**config.mk**
```make
export PLATFORM = ihp-sg13g2
export DESIGN_NAME = dla_acl_ecc_stream_decoder
export DESIGN_NICKNAME = d
export VERILOG_FILES = /design/src/rtl/dla_acl_ecc_stream_decoder.sv
export SDC_FILE = /design/constraint.sdc
export NUM_CORES = 1
export LEC_CHECK = 0
export BUFFER_PORTS_ARGS = -buffer_cell sg13g2_buf_2
export CORE_MARGIN = 35
export CORE_UTILIZATION = 40
export CTS_BUF_LIST = sg13g2_buf_16
export DETAILED_ROUTE_END_ITERATION = 10
export HOLD_SLACK_MARGIN = 0.05
export MAX_ROUTING_LAYER = Metal4
export REMOVE_ABC_BUFFERS = 1
export SLEW_MARGIN = 0
export SYNTH_ARGS = -nofsm -noshare
export SYNTH_HDL_FRONTEND = slang
export SYNTH_SLANG_ARGS = --single-unit
```
**constraint.sdc**
```tcl
create_clock -name clock -period 3.8 [get_ports clock]
set_input_delay 0.38 -clock clock [delete_from_list [all_inputs] [get_ports clock]]
set_output_delay 0.38 -clock clock [all_outputs]
set_load 0.02 [all_outputs]
```
**src/rtl/dla_acl_ecc_stream_decoder.sv**
```systemverilog
// Streaming SECDED decoder: two-stage valid/ready pipeline with tag passthrough,
// per-beat error flags, saturating error counters and first-double-error tag capture.

package dla_acl_ecc_pkg;

    function automatic int getParityBitsEccGroup(input int dataBits);
        int p;
        p = 0;
        for (int i = 0; i < 32; i++) begin
            if ((1 << p) < dataBits + p + 1) p = p + 1;
        end
        return p;
    endfunction

    // Overall parity bit plus Hamming parity plus data.
    function automatic int getEncodedBitsEccGroup(input int dataBits);
        return dataBits + getParityBitsEccGroup(dataBits) + 1;
    endfunction

    function automatic int getNumGroups(input int dataWidth, input int groupSize);
        return (dataWidth + groupSize - 1) / groupSize;
    endfunction

    function automatic int getLastGroupSize(input int dataWidth, input int groupSize);
        return ((dataWidth % groupSize) == 0) ? groupSize : (dataWidth % groupSize);
    endfunction

    function automatic int getEncodedBits(input int dataWidth, input int groupSize);
        return (getNumGroups(dataWidth, groupSize) - 1) * getEncodedBitsEccGroup(groupSize)
             + getEncodedBitsEccGroup(getLastGroupSize(dataWidth, groupSize));
    endfunction

    // Codeword position of data bit j: the j-th index >= 3 that is not a power of two.
    function automatic int getDataPosition(input int j);
        int pos;
        int seen;
        pos  = 0;
        seen = 0;
        for (int i = 3; i < 1024; i++) begin
            if (pos == 0 && (i & (i - 1)) != 0) begin
                if (seen == j) pos = i;
                seen = seen + 1;
            end
        end
        return pos;
    endfunction

endpackage

module dla_acl_ecc_stream_decoder
    import dla_acl_ecc_pkg::*;
#(
    parameter int DATA_WIDTH     = 32,
    parameter int ECC_GROUP_SIZE = 32,
    parameter int TAG_WIDTH      = 10,
    parameter int COUNTER_WIDTH  = 16,
    localparam int ENCODED_BITS  = getEncodedBits(DATA_WIDTH, ECC_GROUP_SIZE)
) (
    input  logic                     clock,
    input  logic                     reset,
    input  logic                     i_valid,
    output logic                     o_ready,
    input  logic [ENCODED_BITS-1:0]  i_encoded,
    input  logic [TAG_WIDTH-1:0]     i_tag,
    output logic                     o_valid,
    input  logic                     i_ready,
    output logic [DATA_WIDTH-1:0]    o_data,
    output logic [TAG_WIDTH-1:0]     o_tag,
    output logic                     o_sbe,
    output logic                     o_dbe,
    input  logic                     i_clear,
    output logic [COUNTER_WIDTH-1:0] o_sbe_count,
    output logic [COUNTER_WIDTH-1:0] o_dbe_count,
    output logic                     o_dbe_tag_valid,
    output logic [TAG_WIDTH-1:0]     o_dbe_tag
);

    localparam int NUM_GROUPS = getNumGroups(DATA_WIDTH, ECC_GROUP_SIZE);
    localparam int LAST_GROUP = getLastGroupSize(DATA_WIDTH, ECC_GROUP_SIZE);
    localparam int GROUP_ENC  = getEncodedBitsEccGroup(ECC_GROUP_SIZE);

    logic                     r_s1Valid;
    logic [ENCODED_BITS-1:0]  r_s1Code;
    logic [TAG_WIDTH-1:0]     r_s1Tag;
    logic                     r_s2Valid;
    logic [DATA_WIDTH-1:0]    r_s2Data;
    logic [TAG_WIDTH-1:0]     r_s2Tag;
    logic                     r_s2Sbe;
    logic                     r_s2Dbe;
    logic [COUNTER_WIDTH-1:0] r_sbeCount;
    logic [COUNTER_WIDTH-1:0] r_dbeCount;
    logic                     r_dbeTagValid;
    logic [TAG_WIDTH-1:0]     r_dbeTag;

    logic [DATA_WIDTH-1:0]    w_decData;
    logic [NUM_GROUPS-1:0]    w_grpSbe;
    logic [NUM_GROUPS-1:0]    w_grpDbe;
    logic                     w_beatSbe;
    logic                     w_beatDbe;
    logic                     w_s2Load;
    logic                     w_s1Adv;
    logic                     w_s1Load;
    logic                     w_countSbe;
    logic                     w_countDbe;
    logic                     w_capture;

    for (genvar g = 0; g < NUM_GROUPS; g++) begin : g_group
        localparam int GD   = (g == NUM_GROUPS - 1) ? LAST_GROUP : ECC_GROUP_SIZE;
        localparam int GP   = getParityBitsEccGroup(GD);
        localparam int GE   = GD + GP + 1;
        localparam int EOFF = g * GROUP_ENC;
        localparam int DOFF = g * ECC_GROUP_SIZE;

        logic [GE-1:0] w_code;
        logic [GP-1:0] w_syn;
        logic          w_par;
        logic [GD-1:0] w_dat;

        assign w_code = r_s1Code[EOFF +: GE];

        // The syndrome is the XOR of the indices of all set bits.
        always_comb begin
            w_syn = '0;
            w_par = 1'b0;
            for (int i = 0; i < GE; i++) begin
                w_par = w_par ^ w_code[i];
                if (w_code[i]) w_syn = w_syn ^ GP'(i);
            end
        end

        for (genvar j = 0; j < GD; j++) begin : g_bit
            localparam int POS = getDataPosition(j);
            assign w_dat[j] = w_code[POS] ^ (w_par && (w_syn == GP'(POS)));
        end

        assign w_decData[DOFF +: GD] = w_dat;
        assign w_grpSbe[g]           = w_par;
        assign w_grpDbe[g]           = !w_par && (w_syn != '0);
    end

    assign w_beatSbe = |w_grpSbe;
    assign w_beatDbe = |w_grpDbe;

    assign w_s2Load = !r_s2Valid || i_ready;
    assign w_s1Adv  = r_s1Valid && w_s2Load;
    assign w_s1Load = !r_s1Valid || w_s1Adv;
    assign o_ready  = w_s1Load;

    assign w_countSbe = w_s1Adv && w_beatSbe;
    assign w_countDbe = w_s1Adv && w_beatDbe;
    assign w_capture  = w_countDbe && (i_clear || !r_dbeTagValid);

    always_ff @(posedge clock or posedge reset) begin
        if (reset) begin
            r_s1Valid <= 1'b0;
            r_s1Code  <= '0;
            r_s1Tag   <= '0;
        end else if (w_s1Load) begin
            r_s1Valid <= i_valid;
            if (i_valid) begin
                r_s1Code <= i_encoded;
                r_s1Tag  <= i_tag;
            end
        end
    end

    // Payload registers only move on a load, so they hold steady during a stall.
    always_ff @(posedge clock or posedge reset) begin
        if (reset) begin
            r_s2Valid <= 1'b0;
            r_s2Data  <= '0;
            r_s2Tag   <= '0;
            r_s2Sbe   <= 1'b0;
            r_s2Dbe   <= 1'b0;
        end else if (w_s2Load) begin
            r_s2Valid <= r_s1Valid;
            if (r_s1Valid) begin
                r_s2Data <= w_decData;
                r_s2Tag  <= r_s1Tag;
                r_s2Sbe  <= w_beatSbe;
                r_s2Dbe  <= w_beatDbe;
            end
        end
    end

    always_ff @(posedge clock or posedge reset) begin
        if (reset) begin
            r_sbeCount <= '0;
            r_dbeCount <= '0;
        end else begin
            if (i_clear)
                r_sbeCount <= w_countSbe ? COUNTER_WIDTH'(1) : '0;
            else if (w_countSbe && (r_sbeCount != '1))
                r_sbeCount <= r_sbeCount + COUNTER_WIDTH'(1);

            if (i_clear)
                r_dbeCount <= w_countDbe ? COUNTER_WIDTH'(1) : '0;
            else if (w_countDbe && (r_dbeCount != '1))
                r_dbeCount <= r_dbeCount + COUNTER_WIDTH'(1);
        end
    end

    // A double error moving in alongside a clear becomes the new first capture.
    always_ff @(posedge clock or posedge reset) begin
        if (reset) begin
            r_dbeTagValid <= 1'b0;
            r_dbeTag      <= '0;
        end else if (w_capture) begin
            r_dbeTagValid <= 1'b1;
            r_dbeTag      <= r_s1Tag;
        end else if (i_clear) begin
            r_dbeTagValid <= 1'b0;
            r_dbeTag      <= '0;
        end
    end

    assign o_valid         = r_s2Valid;
    assign o_data          = r_s2Data;
    assign o_tag           = r_s2Tag;
    assign o_sbe           = r_s2Sbe;
    assign o_dbe           = r_s2Dbe;
    assign o_sbe_count     = r_sbeCount;
    assign o_dbe_count     = r_dbeCount;
    assign o_dbe_tag_valid = r_dbeTagValid;
    assign o_dbe_tag       = r_dbeTag;

endmodule

```
# --- After elaboration in Yosys (flattened, before gate mapping) ---
# Cells that the tools add are included.
classes:
  n_addsub: 2
  eq_ne: 34
  mux: 48
  bitwise_logic: 107
  reduce_logical: 52
op_table:
  columns: ["operator", "count"]
  rows:
  - ["$eq A6 B5 Y1 const B", 15]
  - ["$mux W5", 16]
  - ["$xor A1 B1 Y1", 70]
  - ["$mux W16", 4]
  - ["$eq A6 B4 Y1 const B", 7]
  - ["$mux W6", 7]
  - ["$logic_and A1 B1 Y1", 39]
  - ["$not A3 Y3", 13]
  - ["$eq A6 B6 Y1 const B", 6]
  - ["$add A16 B1 Y16 const B", 2]
  - ["$mux W4", 8]
  - ["$ne A16 B16 Y1 const B", 2]
  - ["$not A2 Y2", 13]
  - ["$mux W10", 2]
  - ["$not A4 Y4", 5]
  - ["$eq A6 B3 Y1 const B", 3]
  - ["$mux W3", 4]
  - ["$eq A6 B2 Y1 const B", 1]
  - ["$reduce_bool A2 Y1", 3]
  - ["$reduce_bool A6 Y1", 1]
  - ["$mux W1", 5]
  - ["$not A1 Y1 const A", 5]
  - ["$not A5 Y5", 1]
  - ["$logic_not A1 Y1", 4]
  - ["3 further kinds", 7]
word_totals:
  register_bits: 138
  word_cells: 255

# --- Logic depth before layout (Yosys ltp) ---
# Gate-level depths: netlist of the first run.
depth:
  ltp_word: 76
  mapped_depth: 12
  depth_no_buf: 9

# --- Worst setup path after synthesis of the first run ---
# No wires, ideal clock.
synth_path:
  path_type: "register -> register"
  from: "register r_s1Code[13], in the netlist g_group[0].w_code[13]"
  to: "register r_dbeCount[12], in the netlist o_dbe_count[12]"
  t_arrival_ns: 1.733
  required_ns: 3.678
  path_slack_ns: 1.945
  path_stages_with_launch: 11
  n_path_buf: 1
  cell_sequence: "dfrbpq_1 xnor2_1 xnor2_1 xnor2_1 xnor2_1 mux2_1 nor4_1 a221oi_1 buf_2 nor3_1 mux2_1"
synth_via:
  elab_chain_cells: 44
  word_cells_on_any_way: 79
  classes_between: "mux: 26; bitwise: 47; reduce/logical: 6"
synth_rtl:
  columns: ["element", "line", "text"]
  rows:
  - ["from (decl)", "83", "logic [ENCODED_BITS-1:0] r_s1Code;"]
  - ["from (signal assigned)", "161", "r_s1Code <= i_encoded;"]
  - ["$mux W4", "127", "if (w_code[i]) w_syn = w_syn ^ GP'(i);"]
  - ["$not A3 Y3 (no line)", null, null]
  - ["$mux W4", "127", null]
  - ["$not A4 Y4 (no line)", null, null]
  - ["$mux W4", "127", null]
  - ["$mux W5 (4 in a row)", "127", null]
  - ["$not A2 Y2 (no line)", null, null]
  - ["$mux W5", "127", null]
  - ["(+25 left out)", null, null]
  - ["$mux W6", "127", null]
  - ["$not A3 Y3 (no line)", null, null]
  - ["$mux W6", "127", null]
  - ["$reduce_bool A6 Y1", "138", "assign w_grpDbe[g] = !w_par && (w_syn != '0);"]
  - ["$logic_and A1 B1 Y1 (*)", "138", null]
  - ["$logic_and A1 B1 Y1 (*)", "150", "assign w_countDbe = w_s1Adv && w_beatDbe;"]
  - ["$logic_and A1 B1 Y1 (*)", "198", "else if (w_countDbe && (r_dbeCount != '1))"]
  - ["$reduce_bool A2 Y1 (no line) (*)", null, null]
  - ["to (signal assigned)", "197", "r_dbeCount <= w_countDbe ? COUNTER_WIDTH'(1) : '0;"]
  - ["to (signal assigned)", "199", "r_dbeCount <= r_dbeCount + COUNTER_WIDTH'(1);"]
  - ["to (decl)", "91", "logic [COUNTER_WIDTH-1:0] r_dbeCount;"]
# Mark *: on every way between the ends. The rest lies on a longest branch, timed or not.
# A chain may end at the register's enable or synchronous reset.

# --- Final worst setup path of the first run ---
layout_path:
  from: "register r_s1Code[31], in the netlist g_group[0].w_code[31]"
  to: "register r_dbeCount[6], in the netlist o_dbe_count[6]"
layout_via:
  elab_chain_cells: 16
  word_cells_on_any_way: 28
  classes_between: "mux: 8; bitwise: 14; reduce/logical: 6"
layout_rtl:
  columns: ["element", "line"]
  rows:
  - ["$mux W5", "127"]
  - ["$mux W6", "127"]
  - ["$not A2 Y2 (no line) / $mux W6 (equally long branches)", null]
  - ["$mux W6 / $not A2 Y2 (equally long branches)", null]
  - ["$mux W6", "127"]
  - ["$not A3 Y3 (no line) / $not A2 Y2 (equally long branches)", null]
  - ["$mux W6", "127"]
  - ["$mux W6 / $not A3 Y3 (equally long branches)", null]
  - ["$not A3 Y3 (no line) / $mux W6 (equally long branches)", null]
  - ["$mux W6 / $not A3 Y3 (equally long branches)", null]
  - ["$mux W6", "127"]
  - ["$reduce_bool A6 Y1", "138"]
  - ["$logic_and A1 B1 Y1 (*)", "138"]
  - ["$logic_and A1 B1 Y1 (*)", "150"]
  - ["$logic_and A1 B1 Y1 (*)", "198"]
  - ["$reduce_bool A2 Y1 (no line) (*)", null]
# Marked as above.

==> results of run 1 <==
## critical path, stage by stage, from the launching register on
cell and delay [ns]:
dfrbpq_1 0.25, xnor2_1 0.13, xnor2_1 0.18, xnor2_1 0.24, xnor2_1 0.18, xnor2_1 0.30, nor2_1 0.13, a221oi_1 0.41
buf_1 0.21, buf_1 0.14, buf_1 0.20, or3_1 0.13, a21oi_1 0.06
## cell usage in the layout, fill, tap and decap left out, types with 4 or more instances in the layout
cell | netlist | layout
xor2_1 | 16 | 16
and2_1 | 4 | 4
inv_1 | 26 | 36
dfrbpq_1 | 138 | 138
nor2b_1 | 26 | 26
nand2_1 | 64 | 64
nand4_1 | 10 | 10
nor3_1 | 21 | 21
or3_1 | 9 | 9
o21ai_1 | 76 | 76
nor2_1 | 31 | 31
buf_1 | 29 | 59
nor4_1 | 9 | 9
buf_16 | 0 | 49
nand3_1 | 13 | 13
mux2_1 | 62 | 62
buf_2 | 4 | 142
a21o_1 | 4 | 4
a21oi_1 | 14 | 14
or2_1 | 4 | 4
nand2b_1 | 8 | 8
xnor2_1 | 94 | 94
## worst paths after layout
kind / to / from / slack, ns
min reg2reg: o_data[15]$_DFFE_PP0P_ / o_data[15]$_DFFE_PP0P_ / 0.28
min: r_s1Valid$_DFFE_PP0P_ / i_valid / 0.27
min in group asynchronous: g_group[0].w_code[17]$_DFFE_PP0P_ / reset / 0.53
max: o_dbe_count[6]$_DFFE_PP0P_ / g_group[0].w_code[31]$_DFFE_PP0P_ / 1.11
max reg2reg: o_dbe_count[6]$_DFFE_PP0P_ / g_group[0].w_code[31]$_DFFE_PP0P_ / 1.11
max in group asynchronous: g_group[0].w_code[16]$_DFFE_PP0P_ / reset / 2.39
## where the power goes
part | internal, mW | switching, mW
Clock | 1.87 | 0.638
Combinational | 0.785 | 1.50
Sequential | 2.35 | 0.136
Total | 5.01 | 2.27
## registers in the layout, summed over array words and instances (netlist names)
name and count:
r_s1Valid 1, o_dbe_tag_valid 1, o_sbe 1, o_data 32
r_s1Tag 10, o_tag 10, o_valid 1, o_sbe_count 16
o_dbe_tag 10, g_group.w_code 39, o_dbe_count 16, o_dbe 1
## per-stage QoR
| stage | setup WS [ns] | util [%] | hold slack (ns) |
|---|---|---|---|
| 2_1_floorplan | 0.856 | - | 0.283 |
| 3_3_place_gp | 1.22 | 45.7 | 0.272 |
| 3_5_place_dp | 1.14 | 45.7 | 0.276 |
| 4_1_cts | 1.12 | 53.0 | 0.243 |
| 5_1_grt | 0.761 | 53.0 | 0.239 |
| 6_report | 1.11 | 53.0 | 0.270 |
## synthesized netlist by cell type (8+ instances only)
| cell type | n | area share, % |
|---|---|---|
| nor2b_1 | 26 | 1.8 |
| buf_1 | 29 | 1.6 |
| nand4_1 | 10 | 0.85 |
| nand3_1 | 13 | 0.92 |
| nor4_1 | 9 | 0.76 |
| nand2_1 | 64 | 3.6 |
| or3_1 | 9 | 0.89 |
| a21oi_1 | 14 | 0.99 |
| xor2_1 | 16 | 1.8 |
| xnor2_1 | 94 | 11 |
| inv_1 | 26 | 1.1 |
| o21ai_1 | 76 | 5.4 |
| nor3_1 | 21 | 1.5 |
| mux2_1 | 62 | 8.8 |
| nand2b_1 | 8 | 0.57 |
| nor2_1 | 31 | 1.8 |
| dfrbpq_1 | 138 | 53 |
## area by class of cell
cell class	count	area, um^2
timing repair buffer	201	1720
multi-input combinational	484	5560
clock buffer	49	2220
clock inverter	10	54.4
sequential	138	6760
fill	1667	14600
inverter	26	142
## layer usage
layer / up-vias / routed length (um) / track usage, %
Metal5: - / 0 / -
Metal4: 0 / 225 / 0
Metal3: 48 / 14000 / 10.8
Metal2: 2530 / 14900 / 14.3
Metal1: 2861 / - / -
## cells by family (layout without fill, tap and decap cells)
group           after synthesis  after routing  synth area share (%)
simple gates                212            212                  14.7
compound gates               99             99                  7.31
xor+xnor                    110            110                  12.5
buf+inv                      64            286                  3.88
mux                          63             63                  8.93
flops                       138            138                  52.8
==> results.py, run 1 <==
metrics = {
    "floorplan": {
        "die_y_um": 249,
        "die_w_um": 249,
        "coreArea_um2": 31000,
        "ios": 143,
        "start_util_pct": 41.3,
        "n_tap_cell": 0,
        "dieArea_um2": 62000,
        "rows": 46,
    },
    "setup_path": {
        "cp.required_ns": 3.96,
        "end_kind": "register",
        "start_kind": "register",
        "crit_type": "register to register",
        "path_max_fanout": 8,
        "cp.arrival_ns": 2.85,
        "reg2regPathDepth": 12,
    },
    "clocking": {
        "clkTransAtPathRegs_ns": 0.02,
        "cts.sinks": 138,
        "cts_buffers": 49,
        "htreeDepth": 5,
        "cts_resized": 0,
        "cts_tree": "built",
        "clockBufferDepth": 3,
        "clk_latency_ns": 0.29,
        "cts_root_buffer": "buf_16",
        "hold_buffers": 0,
        "cts_setup_buffers": 0,
    },
    "sta": {
        "finClkSkew_ns": 0.00985,
        "period_share_pct": 70.9,
        "final_hold_viol_count": 0,
        "maxSlewHeadroom_pct": 81.9,
        "rsz0062_at_grt": "no",
        "fin_crit_ns": 2.69,
        "drv_fanout": 1,
        "finalSetupViolations": 0,
        "tightest_slew_ns": 0.453,
        "tns_ns": 0,
        "fmax_mhz": 371,
        "maxSlewViolCount": 0,
    },
    "grt": {
        "grt_usage_pct": 8.56,
        "grt_pass1_vias": 5951,
        "grt_max_degree": 17,
        "antenna_found_initial": 0,
        "grt_remaining_overflow": 0,
        "grt_pass1_wl_um": 43400,
    },
    "synthesis": {
        "yosys_most_used_dff": "dfrbpq_1",
        "ys_seq_area_share_pct": 52.8,
        "synth_cell_types": 34,
        "synthCells": 686,
        "syn-cell-area_um2": 12800,
        "syn_avg_cell_area_um2": 18.7,
        "yosys_warnings": 1,
        "ys_ff_latch": 138,
    },
    "outcome": {
        "status": "finished with violations",
        "violations": "fanout limit",
    },
    "hold_path": {
        "hold_path_depth": 2,
        "min_path_type": "input port to register",
    },
    "routing": {
        "first_pass_iters": 4,
        "totalWireLength_um": 29200,
        "drcViolationCount": 0,
        "vias": 5439,
        "drt.antenna.violating_nets": 0,
        "wl_per_cell_um": 32.1,
        "via_per_inst": 5.99,
        "first_iter_violations": 147,
    },
    "layout": {
        "num_antenna_cells": 0,
        "nets": 954,
        "finish.instance_area_um2": 16500,
        "syn2layout_area_growth_pct": 28.4,
        "final_layout_size_suffix_gt1_share_pct": 21.7,
        "stdcell_count": 908,
    },
    "placed_design": {
        "port_buffers": 142,
        "place_inst": 849,
        "dpl_cell_area_um2": 14200,
        "gp_congestion": 0.686,
        "hpwl_um": 23000,
    },
    "power_and_ir_drop": {
        "powerDensity_nw_per_um2": 442,
        "power_mw": 7.28,
        "vdd_ir_drop_max_v": 0.00555,
        "p_leak_nw": 1050,
    },
    "run": {
        "max-cap-violations": 0,
    },
}
Note: power is estimated with default switching activity, not from simulation.
==> run 2: changes to the inputs <==
--- a/config.mk
+++ b/config.mk
@@ -5,6 +5,7 @@
 export SDC_FILE = /design/constraint.sdc
 export NUM_CORES = 1
 export LEC_CHECK = 0
+export ABC_AREA = 1
 export BUFFER_PORTS_ARGS = -buffer_cell sg13g2_buf_2
 export CORE_MARGIN = 35
 export CORE_UTILIZATION = 40
==> constraint.sdc (replaced) <==
create_clock -name clock -period 2.45 [get_ports clock]
set_input_delay 0.245 -clock clock [delete_from_list [all_inputs] [get_ports clock]]
set_output_delay 0.245 -clock clock [all_outputs]
set_load 0.02 [all_outputs]
==> run 2 against run 1 <==
The flow still finishes with violations (fanout limit). Clock-buffer cell count stayed put. Combinational power is 52% higher. Clock power up 56%. Cell count is 31% higher. Maximum frequency up 27%. Sequential share of layout area down 4.1 points. Critical endpoint is now o_data[24]$_DFFE_PP0P_. Largest power group is now sequential cells. Highest routed layer unchanged.
==> results.py, run 2 <==
metrics = {
    "sta": {
        "fin_crit_ns": 2.12,
        "final_hold_viol_count": 0,
        "tightest_slew_ns": 0.424,
        "finClkSkew_ns": 0.0211,
        "timing.hold.ws_ns": 0.130,
        "finalSetupViolations": 0,
        "drv_fanout": 1,
        "maxSlewViolCount": 0,
        "maxSlewHeadroom_pct": 83.1,
        "rsz0062_at_grt": "no",
        "period_share_pct": 86.3,
        "fmax_mhz": 473,
    },
    "synthesis": {
        "synth_area_leaders": "dfrbpq_1, xnor2_1, nand2_1, nor2_1, nand3_1",
        "yosys_most_used_dff": "dfrbpq_1",
        "synth_cell_types": 27,
        "synth_common_cells": "nand2_1, dfrbpq_1, nor2_1, xnor2_1, nand3_1",
        "ys_seq_area_share_pct": 47.2,
        "synth.largest_area_cell": "dfrbpq_1",
        "yosysTopAreaCellShare_pct": 47.2,
        "yosysMostFrequentCell": "nand2_1",
        "syn-cell-area_um2": 14300,
        "synthCells": 938,
        "ys_ff_latch": 138,
        "yosys_warnings": 1,
        "syn_avg_cell_area_um2": 15.3,
    },
    "outcome": {
        "violations": "fanout limit",
        "status": "finished with violations",
    },
    "grt": {
        "grt_use_metal2_pct": 14.6,
        "use_metal3_pct": 11.1,
        "busiest_layer": "Metal2",
        "grt_pass1_vias": 7081,
        "grt_usage_pct": 8.79,
        "grt_max_degree": 17,
        "use_metal4_pct": 0.106,
        "antenna_found_initial": 0,
        "grt_pass1_wl_um": 49500,
        "grt_remaining_overflow": 0,
    },
    "routing": {
        "totalWireLength_um": 32600,
        "vias": 6628,
        "first_iter_violations": 298,
        "wl_metal4_um": 369,
        "metal3_length_um": 15600,
        "drt.antenna.violating_nets": 0,
        "first_pass_iters": 4,
        "wl_per_cell_um": 27.5,
        "via_per_inst": 5.58,
        "drcViolationCount": 0,
        "wl_metal2_um": 16600,
    },
    "clocking": {
        "clk_latency_ns": 0.30,
        "cts_tree": "built",
        "cts.sinks": 138,
        "htreeDepth": 5,
        "clkTransAtPathRegs_ns": 0.02,
        "cts_root_buffer": "buf_16",
        "cts_buffers": 49,
        "clockBufferDepth": 3,
    },
    "setup_path": {
        "reg2regPathDepth": 12,
        "rr_endpoint": "o_data[24]$_DFFE_PP0P_",
        "cp.arrival_ns": 2.29,
        "critPathLaunch": "g_group[0].w_code[13]$_DFFE_PP0P_",
        "rrSetupSlack_ns": 0.33,
        "end_kind": "register",
        "crit_type": "register to register",
        "crit_end": "o_data[24]$_DFFE_PP0P_",
        "timing.rr.start": "g_group[0].w_code[13]$_DFFE_PP0P_",
        "path_max_fanout": 8,
        "start_kind": "register",
        "cp.required_ns": 2.62,
    },
    "placed_design": {
        "hpwl_um": 26000,
        "dpl_cell_area_um2": 15600,
        "port_buffers": 142,
        "place_inst": 1101,
        "gp_congestion": 0.657,
    },
    "power_and_ir_drop": {
        "powerDensity_nw_per_um2": 619,
        "p_leak_nw": 1190,
        "vdd_ir_drop_max_v": 0.0125,
    },
    "layout": {
        "stdcell_count": 1187,
        "final_common_cell": "nand2_1",
        "num_antenna_cells": 0,
        "mostFrequentLayoutCells": "nand2_1, buf_2, dfrbpq_1",
        "nets": 1233,
        "post-route-util_pct": 52.2,
        "largest_reg_flops": 39,
        "finish.instance_area_um2": 18300,
        "final_layout_size_suffix_gt1_share_pct": 22.8,
        "syn2layout_area_growth_pct": 27.7,
    },
    "floorplan": {
        "rows": 49,
        "n_tap_cell": 0,
        "coreArea_um2": 35000,
        "start_util_pct": 40.9,
        "die_y_um": 259,
        "ios": 143,
        "dieArea_um2": 67200,
        "die_w_um": 259,
    },
    "hold_path": {
        "min_path_type": "input port to register",
        "hp-start": "i_encoded[14]",
    },
    "run": {
        "max-cap-violations": 0,
    },
}
[run 2: changes by cell type in the layout (fill, tap and decap cells not counted), sizes merged, moves of 19 or more]
cell         change
buf             +19
o21ai           -63
nor2            +85
nand3           +65
a21oi           +57
mux2            -43
dlygate4sd3     +22
inv             +44
nand2          +144
[run 2: how the worst min path moves through the flow]
stage,to,cells past startpoint
final,g_group[0].w_code[14]$_DFFE_PP0P_,3
after global routing,g_group[0].w_code[11]$_DFFE_PP0P_,3
after CTS,g_group[0].w_code[20]$_DFFE_PP0P_,3
after detailed placement,o_dbe_tag[6]$_DFFE_PP0P_,2
after global placement,o_dbe_tag[4]$_DFFE_PP0P_,2
after floorplan,o_dbe_tag[4]$_DFFE_PP0P_,2
[run 2: repair_timing]
| action | 4_1_cts | 5_1_grt |
|---|---|---|
| hold buffers | 0 | 22 |
| setup buffers | 0 | 5 |
| setup endpoints to repair | 0 | 23 |
| gates resized for setup | 0 | 3 |
| endpoints found under the hold margin | 0 | 22 |
[run 2: cells by family after synthesis]
family | Yosys count | synth area share (%)
AO/OA/AOI/OAI | 87 | 5.56
XOR/XNOR | 113 | 11.4
buffers and inverters | 122 | 6.60
flip-flops | 138 | 47.2
multiplexers | 20 | 2.53
AND/OR/NAND/NOR | 458 | 26.7
[run 2: critical path, cell delays in order, from the launching register on]
cell and delay [ns]:
dfrbpq_1 0.28, xnor2_1 0.17, xnor2_1 0.12, nand2_1 0.10, nand3_1 0.08, nand2_1 0.10, nand2_1 0.09, nand2_2 0.07
nor3_1 0.35, buf_1 0.28, nand2_1 0.15, xnor2_1 0.13, a21oi_1 0.07
[run 2: per-stage QoR]
step	power (mW)	worst slack (ns)	setup TNS (ns)
5_1_grt	12.0	0.0583	0
4_1_cts	11.3	0.224	0
3_5_place_dp	7.39	0.249	0
6_report	11.3	0.335	0
3_3_place_gp	7.33	0.275	0
2_1_floorplan	6.19	-0.359	-51.74
[run 2: metal layers]
metal   vias up  share of wire, %
Metal1     3570                 -
Metal2     3005                51
Metal3       53                48
Metal4        0               1.1
Metal5        -                 0
[run 2: area by class of cell]
type	instances	area (um^2)
repair buffers	242	2240
flip-flops and latches	138	6760
multi-input cells	678	6620
clock buffers	49	2220
fillers	1973	16700
inverters	70	392
clock inverters	10	54.4
[run 2: where the power goes]
part           internal (mW)  switching [mW]
registers               3.70           0.239
clock network           2.90            1.01
logic                   1.25            2.23
total                   7.85            3.47
